`src/rtl/multicycle_control.sv`:
```
// Control FSM for a multicycle MIPS-style datapath: a Moore machine whose outputs
// decode the current state, gated by mem_ready only where a memory handshake completes.
module multicycle_control (
  input  logic       clk,
  input  logic       nrst,
  input  logic [5:0] opcode,
  input  logic       mem_ready,
  output logic       pc_write,
  output logic       pc_write_cond,
  output logic       branch_ne,
  output logic       ir_write,
  output logic       i_or_d,
  output logic       read_mem,
  output logic       write_mem,
  output logic       write_reg,
  output logic       mem_to_reg,
  output logic       alu_src_a,
  output logic [1:0] reg_dst,
  output logic [1:0] alu_src_b,
  output logic [1:0] pc_source,
  output logic [5:0] alu_op,
  output logic [3:0] state
);

  typedef enum logic [3:0] {
    S_FETCH     = 4'd0,
    S_DECODE    = 4'd1,
    S_MEM_ADDR  = 4'd2,
    S_MEM_READ  = 4'd3,
    S_MEM_WB    = 4'd4,
    S_MEM_WRITE = 4'd5,
    S_R_EXEC    = 4'd6,
    S_R_WB      = 4'd7,
    S_BRANCH    = 4'd8,
    S_JUMP      = 4'd9,
    S_I_EXEC    = 4'd10,
    S_I_WB      = 4'd11,
    S_JAL       = 4'd12
  } state_t;

  localparam logic [5:0] OP_RTYPE = 6'b000000;
  localparam logic [5:0] OP_J     = 6'b000010;
  localparam logic [5:0] OP_JAL   = 6'b000011;
  localparam logic [5:0] OP_BEQ   = 6'b000100;
  localparam logic [5:0] OP_BNE   = 6'b000101;
  localparam logic [5:0] OP_ADDI  = 6'b001000;
  localparam logic [5:0] OP_ADDIU = 6'b001001;
  localparam logic [5:0] OP_SLTI  = 6'b001010;
  localparam logic [5:0] OP_SLTIU = 6'b001011;
  localparam logic [5:0] OP_ANDI  = 6'b001100;
  localparam logic [5:0] OP_ORI   = 6'b001101;
  localparam logic [5:0] OP_LUI   = 6'b001111;
  localparam logic [5:0] OP_LW    = 6'b100011;
  localparam logic [5:0] OP_SW    = 6'b101011;

  localparam logic [5:0] ALU_ADD   = 6'b000000;
  localparam logic [5:0] ALU_SUB   = 6'b000001;
  localparam logic [5:0] ALU_FUNCT = 6'b000010;

  state_t     state_q, state_d;
  logic [5:0] opcode_q, opcode_d;

  // Opcode is captured once in DECODE so later states ignore the live IR bits.
  always_comb begin
    opcode_d = (state_q == S_DECODE) ? opcode : opcode_q;
  end

  always_comb begin
    state_d = S_FETCH;
    case (state_q)
      S_FETCH:     state_d = mem_ready ? S_DECODE : S_FETCH;
      S_DECODE: begin
        case (opcode)
          OP_RTYPE:                 state_d = S_R_EXEC;
          OP_LW, OP_SW:             state_d = S_MEM_ADDR;
          OP_BEQ, OP_BNE:           state_d = S_BRANCH;
          OP_J:                     state_d = S_JUMP;
          OP_JAL:                   state_d = S_JAL;
          OP_ADDI, OP_ADDIU, OP_SLTI, OP_SLTIU,
          OP_ANDI, OP_ORI, OP_LUI:  state_d = S_I_EXEC;
          default:                  state_d = S_FETCH;
        endcase
      end
      S_MEM_ADDR:  state_d = (opcode_q == OP_SW) ? S_MEM_WRITE : S_MEM_READ;
      S_MEM_READ:  state_d = mem_ready ? S_MEM_WB : S_MEM_READ;
      S_MEM_WB:    state_d = S_FETCH;
      S_MEM_WRITE: state_d = mem_ready ? S_FETCH : S_MEM_WRITE;
      S_R_EXEC:    state_d = S_R_WB;
      S_R_WB:      state_d = S_FETCH;
      S_BRANCH:    state_d = S_FETCH;
      S_JUMP:      state_d = S_FETCH;
      S_I_EXEC:    state_d = S_I_WB;
      S_I_WB:      state_d = S_FETCH;
      S_JAL:       state_d = S_FETCH;
      default:     state_d = S_FETCH;
    endcase
  end

  always_ff @(posedge clk) begin
    if (!nrst) begin
      state_q  <= S_FETCH;
      opcode_q <= 6'b000000;
    end else begin
      state_q  <= state_d;
      opcode_q <= opcode_d;
    end
  end

  // Outputs are held at zero during reset so FETCH's read_mem never reaches memory.
  always_comb begin
    pc_write      = 1'b0;
    pc_write_cond = 1'b0;
    branch_ne     = 1'b0;
    ir_write      = 1'b0;
    i_or_d        = 1'b0;
    read_mem      = 1'b0;
    write_mem     = 1'b0;
    write_reg     = 1'b0;
    mem_to_reg    = 1'b0;
    alu_src_a     = 1'b0;
    reg_dst       = 2'd0;
    alu_src_b     = 2'd0;
    pc_source     = 2'd0;
    alu_op        = ALU_ADD;
    state         = 4'd0;
    if (nrst) begin
      state = state_q;
      case (state_q)
        S_FETCH: begin
          read_mem  = 1'b1;
          alu_src_b = 2'd1;
          ir_write  = mem_ready;
          pc_write  = mem_ready;
        end
        S_DECODE: begin
          alu_src_b = 2'd3;
        end
        S_MEM_ADDR: begin
          alu_src_a = 1'b1;
          alu_src_b = 2'd2;
        end
        S_MEM_READ: begin
          read_mem = 1'b1;
          i_or_d   = 1'b1;
        end
        S_MEM_WB: begin
          write_reg  = 1'b1;
          mem_to_reg = 1'b1;
        end
        S_MEM_WRITE: begin
          write_mem = 1'b1;
          i_or_d    = 1'b1;
        end
        S_R_EXEC: begin
          alu_src_a = 1'b1;
          alu_op    = ALU_FUNCT;
        end
        S_R_WB: begin
          write_reg = 1'b1;
          reg_dst   = 2'd1;
        end
        S_BRANCH: begin
          alu_src_a     = 1'b1;
          alu_op        = ALU_SUB;
          pc_write_cond = 1'b1;
          pc_source     = 2'd1;
          branch_ne     = (opcode_q == OP_BNE);
        end
        S_JUMP: begin
          pc_write  = 1'b1;
          pc_source = 2'd2;
        end
        S_I_EXEC: begin
          alu_src_a = 1'b1;
          alu_src_b = 2'd2;
          alu_op    = (opcode_q == OP_ADDI || opcode_q == OP_ADDIU) ? ALU_ADD : opcode_q;
        end
        S_I_WB: begin
          write_reg = 1'b1;
        end
        S_JAL: begin
          pc_write  = 1'b1;
          pc_source = 2'd2;
          write_reg = 1'b1;
          reg_dst   = 2'd2;
        end
        default: begin
          state = state_q;
        end
      endcase
    end
  end

endmodule

```
`config.mk`:
```
export PLATFORM = asap7
export DESIGN_NAME = multicycle_control
export DESIGN_NICKNAME = d
export VERILOG_FILES = /design/src/rtl/multicycle_control.sv
export SDC_FILE = /design/constraint.sdc
export NUM_CORES = 1
export LEC_CHECK = 0
export ABC_AREA = 1
export BUFFER_PORTS_ARGS = -buffer_cell BUFx4_ASAP7_75t_R
export CAP_MARGIN = 40
export CORE_UTILIZATION = 57
export CORNER = TC
export CTS_CLUSTER_DIAMETER = 30
export DETAILED_ROUTE_END_ITERATION = 8
export GPL_ROUTABILITY_DRIVEN = 1
export PLACE_DENSITY = 0.86
export SLEW_MARGIN = 20
export SYNTH_ARGS = -nofsm -noshare
export SYNTH_HDL_FRONTEND = slang
export SYNTH_SLANG_ARGS = --single-unit
```
`constraint.sdc`:
```
# times in ps, capacitances in fF
create_clock -name clk -period 515 [get_ports clk]
set_input_delay 128.75 -clock clk [delete_from_list [all_inputs] [get_ports clk]]
set_output_delay 128.75 -clock clk [all_outputs]
set_load 3 [all_outputs]
```
==> results of run 1 <==
how the worst max path moves through the flow:
stage | to | slack, ps | from | cells past startpoint
3_3_place_gp | alu_src_a | 78 | nrst | 8
5_1_grt | alu_src_a | 65 | nrst | 8
4_1_cts | alu_op[0] | 74 | nrst | 8
2_1_floorplan | alu_op[0] | 146 | nrst | 6
6_report | alu_src_a | 74 | nrst | 8
3_5_place_dp | alu_src_a | 74 | nrst | 8
layer usage:
layer,up-vias,global-route usage [%],wire length [um]
M1,533,-,-
M2,645,15.5,104
M3,71,17.3,164
M4,20,2.55,32
M5,0,2.94,14
M6,0,0,0
M7,-,0,0
layout make-up:
class	instances	area [sq um]	share of cell area, %
clock buffers	4	0.335	1.63
multi-input cells	110	11.7	56.7
inverters	22	1.11	5.37
well taps	38	1.11	5.37
repair buffers	34	3.47	16.8
flip-flops and latches	10	2.92	14.1
sequential cells by signal (all words and copies together) (netlist names):
signal	count
opcode_q	6
state_q	4
power by group:
| group | leakage, uW | switching [uW] | total (uW) | internal, uW |
|---|---|---|---|---|
| clock network | 0.000341 | 7.95 | 17.4 | 9.49 |
| logic | 0.0178 | 14.8 | 25.2 | 10.4 |
| registers | 0.00223 | 3.06 | 28.5 | 25.4 |
synth_stat cells (2+ instances only):
cell	count
NOR2x1	25
NAND2x1	16
INVx1	15
AOI21x1	13
DFFHQNx1	10
AND3x1	8
OA21x2	8
AND2x2	6
NAND3x1	6
NOR2x2	6
NAND2x2	5
OAI21x1	5
AO21x1	4
BUFx6f	4
INVx2	4
INVx3	3
BUFx2	2
per-stage QoR:
stage	instances	utilization (%)	total power [uW]	area [sq um]	hold WS [ps]
6_report	218	76.0	71.1	20.6	67.5
5_1_grt	218	76.0	73.4	20.6	70.4
4_1_cts	218	76.0	71.2	20.6	67.9
3_5_place_dp	214	74.8	54.6	20.3	67.8
3_3_place_gp	214	74.8	54.3	20.3	67.3
2_1_floorplan	148	-	48.8	16.4	63.4
kinds of logic (layout without fill, tap and decap cells):
family                 after synthesis  in the layout  share of synthesized area [%]
AO/OA/AOI/OAI                       32             32                           21.6
XOR/XNOR                             1              1                          0.975
buffers and inverters               28             60                           11.2
flip-flops                          10             10                           17.7
AND/OR/NAND/NOR                     77             77                           48.5
==> impl_metrics.py, run 1 <==
metrics = {
    "clock_tree": {
        "clock_sinks": 10,
        "cts_setup_buffers": 0,
        "cts_buffers": 3,
        "path_clk_slew_ps": 20,
        "insertion_delay_ps": 40,
        "clk_path_buf_depth": 2,
        "root_buffer": "BUFx2",
        "cts_tree": "done",
        "h-tree-depth": 1,
        "holdBufCountCts": 0,
        "cts_resized": 0,
    },
    "worst_setup_path": {
        "worstSetupStartpointType": "input port",
        "reg2regPathDepth": 4,
        "critical-path-top-delay-family": "buffers and inverters",
        "rr_startpoint": "state_q[2]",
        "cp.arrival_ps": 312,
        "critPathMaxStageDelay_ps": 35,
        "crit_buf_inv": 4,
        "rr_endpoint": "opcode_q[0]",
        "path_class": "input port to primary output",
        "crit_path_top_delay_cell": "BUFx4",
        "end_kind": "primary output",
        "crit_path_cell_trace": "BUFx4 -> INVx3 -> NOR2x2 -> NAND2x2 -> NOR2x2 -> INVx2 -> OAI21x1 -> BUFx4",
        "critical_path.max_fanout": 13,
        "rrSetupSlack_ps": 268,
        "crit_required_ps": 386,
    },
    "yosys": {
        "synth_seq_cells": 10,
        "yosysTopAreaCellShare_pct": 17.7,
        "synthArstFlopShare_pct": 0,
        "yosysSeqAreaShare_pct": 17.7,
        "syn_nets": 157,
        "yosys_warnings": 1,
        "yosysTopAreaCell": "DFFHQNx1",
        "synth_cells": 148,
        "synth_area_leaders": "DFFHQNx1 (18%), NOR2x1 (13%), AOI21x1 (9.2%)",
        "synth_area_sq_um": 16.4,
        "syn_area_per_cell_sq_um": 0.111,
        "synth_flop_cell": "DFFHQNx1",
        "synth_cell_type_count": 25,
    },
    "layout": {
        "final_layout_size_suffix_gt1_share_pct": 40.6,
        "layout_common_cells": "BUFx4 (34), NOR2x1 (25), NAND2x1 (16)",
        "synthToLayoutAreaGrowth_pct": 25.4,
        "fin_nets": 190,
        "diodes": 0,
        "mostFrequentLayoutCell": "BUFx4",
        "n_fill_cell": 147,
    },
    "sta": {
        "finalHoldViolCount": 0,
        "post-route-period-util_pct": 85.6,
        "period_needed_ps": 441,
        "slew_headroom_pct": 64.9,
        "tightest_slew_ps": 112,
        "setup_ws_ps": 74.3,
        "max_freq_ghz": 2.27,
        "setup_viol": 0,
        "setup-tns-final_ps": 0,
        "rsz0062_at_grt": "false",
        "maxSlewViolCount": 0,
        "fin_skew_ps": 2.27,
    },
    "routing": {
        "via_count": 1269,
        "avgViaCountPerCell": 5.82,
        "drtIter0Drc": 17,
        "wl_um": 314,
        "wl_per_cell_um": 1.44,
        "drc": 0,
        "drtPass1Iterations": 2,
        "antenna_left": 0,
    },
    "hold_path": {
        "hp-start": "opcode_q[3]",
        "hold_path.class": "register to register",
        "min_path_cells": 1,
        "min_to": "opcode_q[3]",
    },
    "pwr": {
        "p_leak_uw": 0.0203,
        "ir_drop_mv": 1.50,
        "power_density_mw_per_mm2": 3450,
    },
    "placement": {
        "gp_congestion": 0.482,
        "dpl.hpwl_um": 281,
        "port_buffers": 34,
        "place_ws_ps": 73.8,
    },
    "floorplan": {
        "start_util_pct": 60.6,
        "fp.dieH_um": 7.37,
        "dieWidth_um": 7.37,
        "std_cell_rows": 19,
        "dieArea_sq_um": 54.3,
        "pin_count": 35,
        "core_area_sq_um": 27.1,
    },
    "job": {
        "maxCapViolCount": 0,
    },
    "grt": {
        "grt_first_pass_wirelength_um": 544,
        "grt_pass1_vias": 1290,
        "grt.total_usage_pct": 7.93,
        "grt_remaining_overflow": 0,
        "grt_max_degree": 14,
    },
    "outcome": {
        "status": "complete, no violations",
    },
}
(Power assumes the default switching activity.)
==> run 2, diff against run 1 <==
--- a/config.mk
+++ b/config.mk
@@ -8,12 +8,12 @@
 export ABC_AREA = 1
 export BUFFER_PORTS_ARGS = -buffer_cell BUFx4_ASAP7_75t_R
 export CAP_MARGIN = 40
-export CORE_UTILIZATION = 57
+export CORE_UTILIZATION = 55
 export CORNER = TC
 export CTS_CLUSTER_DIAMETER = 30
 export DETAILED_ROUTE_END_ITERATION = 8
 export GPL_ROUTABILITY_DRIVEN = 1
-export PLACE_DENSITY = 0.86
+export PLACE_DENSITY = 0.83
 export SLEW_MARGIN = 20
 export SYNTH_ARGS = -nofsm -noshare
 export SYNTH_HDL_FRONTEND = slang
==> impl_metrics.py, run 2 (synthesized netlist as in run 1, its figures left out) <==
metrics = {
    "sta": {
        "finalHoldViolCount": 0,
        "rsz0062_at_grt": "false",
        "max_freq_ghz": 2.26,
        "period_needed_ps": 443,
        "setup_ws_ps": 71.7,
        "worst_hold_slack_ps": 68.6,
        "slew_headroom_pct": 65.6,
        "post-route-period-util_pct": 86.1,
        "fin_skew_ps": 2.14,
        "setup-tns-final_ps": 0,
        "tightest_slew_ps": 110,
        "maxSlewViolCount": 0,
        "setup_viol": 0,
    },
    "worst_setup_path": {
        "crit_path_top_delay_cell": "BUFx4",
        "worstSetupStartpointType": "input port",
        "critical-path-top-delay-family": "buffers and inverters",
        "crit_buf_inv": 4,
        "crit_path_cell_trace": "BUFx4 -> INVx3 -> NOR2x2 -> NAND2x2 -> NOR2x2 -> INVx2 -> OAI21x1 -> BUFx4",
        "critical_path.max_fanout": 13,
        "end_kind": "primary output",
        "path_class": "input port to primary output",
        "crit_required_ps": 386,
        "cp.arrival_ps": 315,
        "critPathMaxStageDelay_ps": 34,
    },
    "layout": {
        "largest_reg_flops": 6,
        "layout_common_cells": "BUFx4 (34), NOR2x1 (25), NAND2x1 (16)",
        "fin_util_pct": 74.5,
        "mostFrequentLayoutCell": "BUFx4",
        "final_layout_size_suffix_gt1_share_pct": 40.6,
        "fin_nets": 190,
        "synthToLayoutAreaGrowth_pct": 25.4,
        "reg_top3": "opcode_q: 6 flops, state_q: 4 flops",
        "largest-register": "opcode_q",
        "diodes": 0,
    },
    "pwr": {
        "p_int_uw": 45.3,
        "seq_power_share_pct": 40.1,
        "power_frac_comb_pct": 35.5,
        "clock_power_share_pct": 24.4,
        "p_leak_uw": 0.0203,
        "p_switching_uw": 25.8,
        "ir_drop_mv": 1.54,
        "p_sw_share_pct": 36.3,
        "power_density_mw_per_mm2": 3440,
    },
    "floorplan": {
        "dieArea_sq_um": 55.8,
        "std_cell_rows": 19,
        "core_area_sq_um": 27.7,
        "fp.dieH_um": 7.47,
        "pin_count": 35,
        "start_util_pct": 59.4,
        "dieWidth_um": 7.47,
    },
    "clock_tree": {
        "cts_buffers": 3,
        "holdBufCountCts": 0,
        "cts_setup_buffers": 0,
        "cts_resized": 0,
        "h-tree-depth": 1,
        "clk_path_buf_depth": 2,
        "path_clk_slew_ps": 19,
        "root_buffer": "BUFx2",
        "cts_tree": "done",
        "insertion_delay_ps": 39,
        "clock_sinks": 10,
    },
    "hold_path": {
        "hold_path.class": "register to register",
    },
    "grt": {
        "grt_first_pass_wirelength_um": 554,
        "grt.total_usage_pct": 7.49,
        "grt_max_degree": 14,
        "grt_pass1_vias": 1242,
        "grt_remaining_overflow": 0,
    },
    "routing": {
        "antenna_left": 0,
        "wl_um": 320,
        "wl_per_cell_um": 1.47,
        "avgViaCountPerCell": 6.23,
        "drc": 0,
        "via_count": 1359,
        "drtIter0Drc": 0,
        "drtPass1Iterations": 1,
    },
    "placement": {
        "port_buffers": 34,
        "gp_congestion": 0.471,
        "place_ws_ps": 73.6,
        "dpl.hpwl_um": 280,
    },
    "job": {
        "maxCapViolCount": 0,
    },
    "outcome": {
        "status": "complete, no violations",
    },
}
## run 2: cell counts in the layout (fill, tap and decap cells not counted)
Identical to the previous run, type by type.
## run 2: metal layers
| metal | vias up | track usage (%) | wire length [um] |
|---|---|---|---|
| M7 | - | 0 | 0 |
| M6 | 0 | 0 | 0 |
| M5 | 0 | 2.81 | 12 |
| M4 | 21 | 2.17 | 23 |
| M3 | 77 | 15.7 | 163 |
| M2 | 728 | 15.6 | 121 |
| M1 | 533 | - | - |
## run 2: worst paths after layout
| kind | start | to | slack, ps | cells after the start |
|---|---|---|---|---|
| worst max-delay path | nrst | alu_op[0] | 72 | 8 |
| worst min-delay path | opcode_q[3] | opcode_q[3] | 69 | 1 |
| worst max register to register | state_q[2] | opcode_q[0] | 267 | 4 |
| worst min register to register | opcode_q[3] | opcode_q[3] | 69 | 1 |
## run 2: cell type report
| class | count | area, sq um |
|---|---|---|
| clock buffers | 4 | 0.335 |
| fillers | 158 | 7.07 |
| inverters | 22 | 1.11 |
| multi-input cells | 110 | 11.7 |
| flip-flops and latches | 10 | 2.92 |
| well taps | 38 | 1.11 |
| repair buffers | 34 | 3.47 |
## run 2: stage by stage
stage	instances	power [uW]	instance area (sq um)
floorplan	148	48.8	16.4
global placement	214	54.3	20.3
detailed placement	214	54.6	20.3
CTS	218	71.3	20.6
global route	218	73.5	20.6
finish	218	71.0	20.6
## run 2: power by group through the flow
stage	Sequential (uW)	Combinational, uW	Clock (uW)
finish	28.5	25.2	17.3
global route	28.6	26.4	18.5
CTS	28.5	25.3	17.5
detailed placement	29.4	25.2	0
global placement	29.3	25.0	0
floorplan	27.9	20.9	0
==> run 3, diff against run 2 <==
==> constraint.sdc (replaced) <==
# times in ps, capacitances in fF
create_clock -name clk -period 515 [get_ports clk]
set_input_delay 51.5 -clock clk [delete_from_list [all_inputs] [get_ports clk]]
set_output_delay 51.5 -clock clk [all_outputs]
set_load 3 [all_outputs]
==> impl_metrics.py, run 3 (synthesized netlist as in run 1, its figures left out) <==
metrics = {
    "floorplan": {
        "start_util_pct": 59.4,
        "core_area_sq_um": 27.7,
        "dieArea_sq_um": 55.8,
        "pin_count": 35,
        "fp.dieH_um": 7.47,
        "dieWidth_um": 7.47,
        "std_cell_rows": 19,
    },
    "routing": {
        "drc": 0,
        "wl_um": 320,
        "antenna_left": 0,
        "via_count": 1302,
        "drtIter0Drc": 6,
        "wl_per_cell_um": 1.47,
        "drtPass1Iterations": 2,
        "avgViaCountPerCell": 5.97,
    },
    "outcome": {
        "status": "complete, no violations",
    },
    "sta": {
        "tightest_slew_ps": 109,
        "setup-tns-final_ps": 0,
        "worst_hold_slack_ps": 44.3,
        "post-route-period-util_pct": 65.1,
        "setup_viol": 0,
        "fin_skew_ps": 2.39,
        "rsz0062_at_grt": "false",
        "slew_headroom_pct": 66.0,
        "maxSlewViolCount": 0,
        "finalHoldViolCount": 0,
        "max_freq_ghz": 2.98,
        "period_needed_ps": 335,
    },
    "worst_setup_path": {
        "path_class": "register to primary output",
        "critical_path.startpoint": "state_q[2]",
        "critPathMaxStageDelay_ps": 95,
        "rr_startpoint": "state_q[2]",
        "end_kind": "primary output",
        "crit_required_ps": 464,
        "crit_path_cell_trace": "INVx2 -> NOR2x1 -> AND2x2 -> NAND2x2 -> AOI211x1 -> BUFx4",
        "worstSetupStartpointType": "register",
        "cp.arrival_ps": 284,
        "crit_path_top_delay_cell": "DFFHQNx1",
        "critical_path.max_fanout": 8,
    },
    "hold_path": {
        "hold_path.class": "input port to register",
        "hp-start": "opcode[3]",
    },
    "clock_tree": {
        "root_buffer": "BUFx2",
        "clock_sinks": 10,
        "path_clk_slew_ps": 20,
        "holdBufCountCts": 0,
        "insertion_delay_ps": 39,
        "clk_path_buf_depth": 2,
        "cts_tree": "done",
        "cts_buffers": 3,
        "cts_setup_buffers": 0,
        "cts_resized": 0,
        "h-tree-depth": 1,
    },
    "grt": {
        "grt_first_pass_wirelength_um": 551,
        "grt_remaining_overflow": 0,
        "grt_pass1_vias": 1323,
        "grt.total_usage_pct": 7.33,
        "grt_max_degree": 14,
    },
    "layout": {
        "largest_reg_flops": 6,
        "largest-register": "opcode_q",
        "regArea_sq_um": 2.92,
        "diodes": 0,
        "fin_nets": 190,
        "mostFrequentLayoutCell": "BUFx4",
        "layout_common_cells": "BUFx4 (34), NOR2x1 (25), NAND2x1 (16)",
        "final_layout_size_suffix_gt1_share_pct": 40.6,
        "n_fill_cell": 170,
        "reg_top3": "opcode_q: 6 flops, state_q: 4 flops",
        "synthToLayoutAreaGrowth_pct": 25.4,
        "multi_input_area_sq_um": 11.7,
    },
    "pwr": {
        "power_density_mw_per_mm2": 3450,
        "ir_drop_mv": 1.71,
        "p_leak_uw": 0.0203,
        "p_total_uw": 71.2,
    },
    "job": {
        "maxCapViolCount": 0,
    },
    "placement": {
        "gp_congestion": 0.491,
        "dpl.hpwl_um": 283,
        "port_buffers": 34,
    },
}
==> run 3: worst max-delay path: cells and delay by family, from the launching register on <==
kind	cells	cell delay [ps]
flops	1	95
buf+inv	2	63
compound gates	1	16
simple gates	3	70
==> run 3: area by class of cell <==
class | count | area share [%]
well taps | 38 | 5.37
flip-flops and latches | 10 | 14.1
multi-input cells | 110 | 56.7
repair buffers | 34 | 16.8
clock buffers | 4 | 1.63
inverters | 22 | 5.37
==> run 3: final timing paths <==
path	to	slack, ps	cells after the start
worst min register to register	opcode_q[3]	69	1
worst min-delay path	opcode_q[3]	44	3
worst max register to register	opcode_q[0]	269	4
worst max-delay path	alu_op[3]	180	6
==> run 3: routing by layer <==
metal  wire length (um)  vias to the layer above  track usage [%]
M7                    0                        -                0
M6                    0                        0                0
M2                  111                      685             14.0
M3                  171                       67             16.9
M1                    -                      533                -
M5                    8                        0             1.85
M4                   28                       17             2.46
==> run 3: report_power, final <==
group | switching (uW) | internal, uW
clock network | 7.95 | 9.49
registers | 3.04 | 25.4
logic | 14.9 | 10.4
==> run 3: metrics by stage <==
stage / instances / cell area [sq um] / utilization, % / worst slack [ps]
after CTS: 218 / 20.6 / 74.5 / 180
after floorplan: 148 / 16.4 / - / 281
after global placement: 214 / 20.3 / 73.3 / 227
after global routing: 218 / 20.6 / 74.5 / 170
final: 218 / 20.6 / 74.5 / 180
after detailed placement: 214 / 20.3 / 73.3 / 226
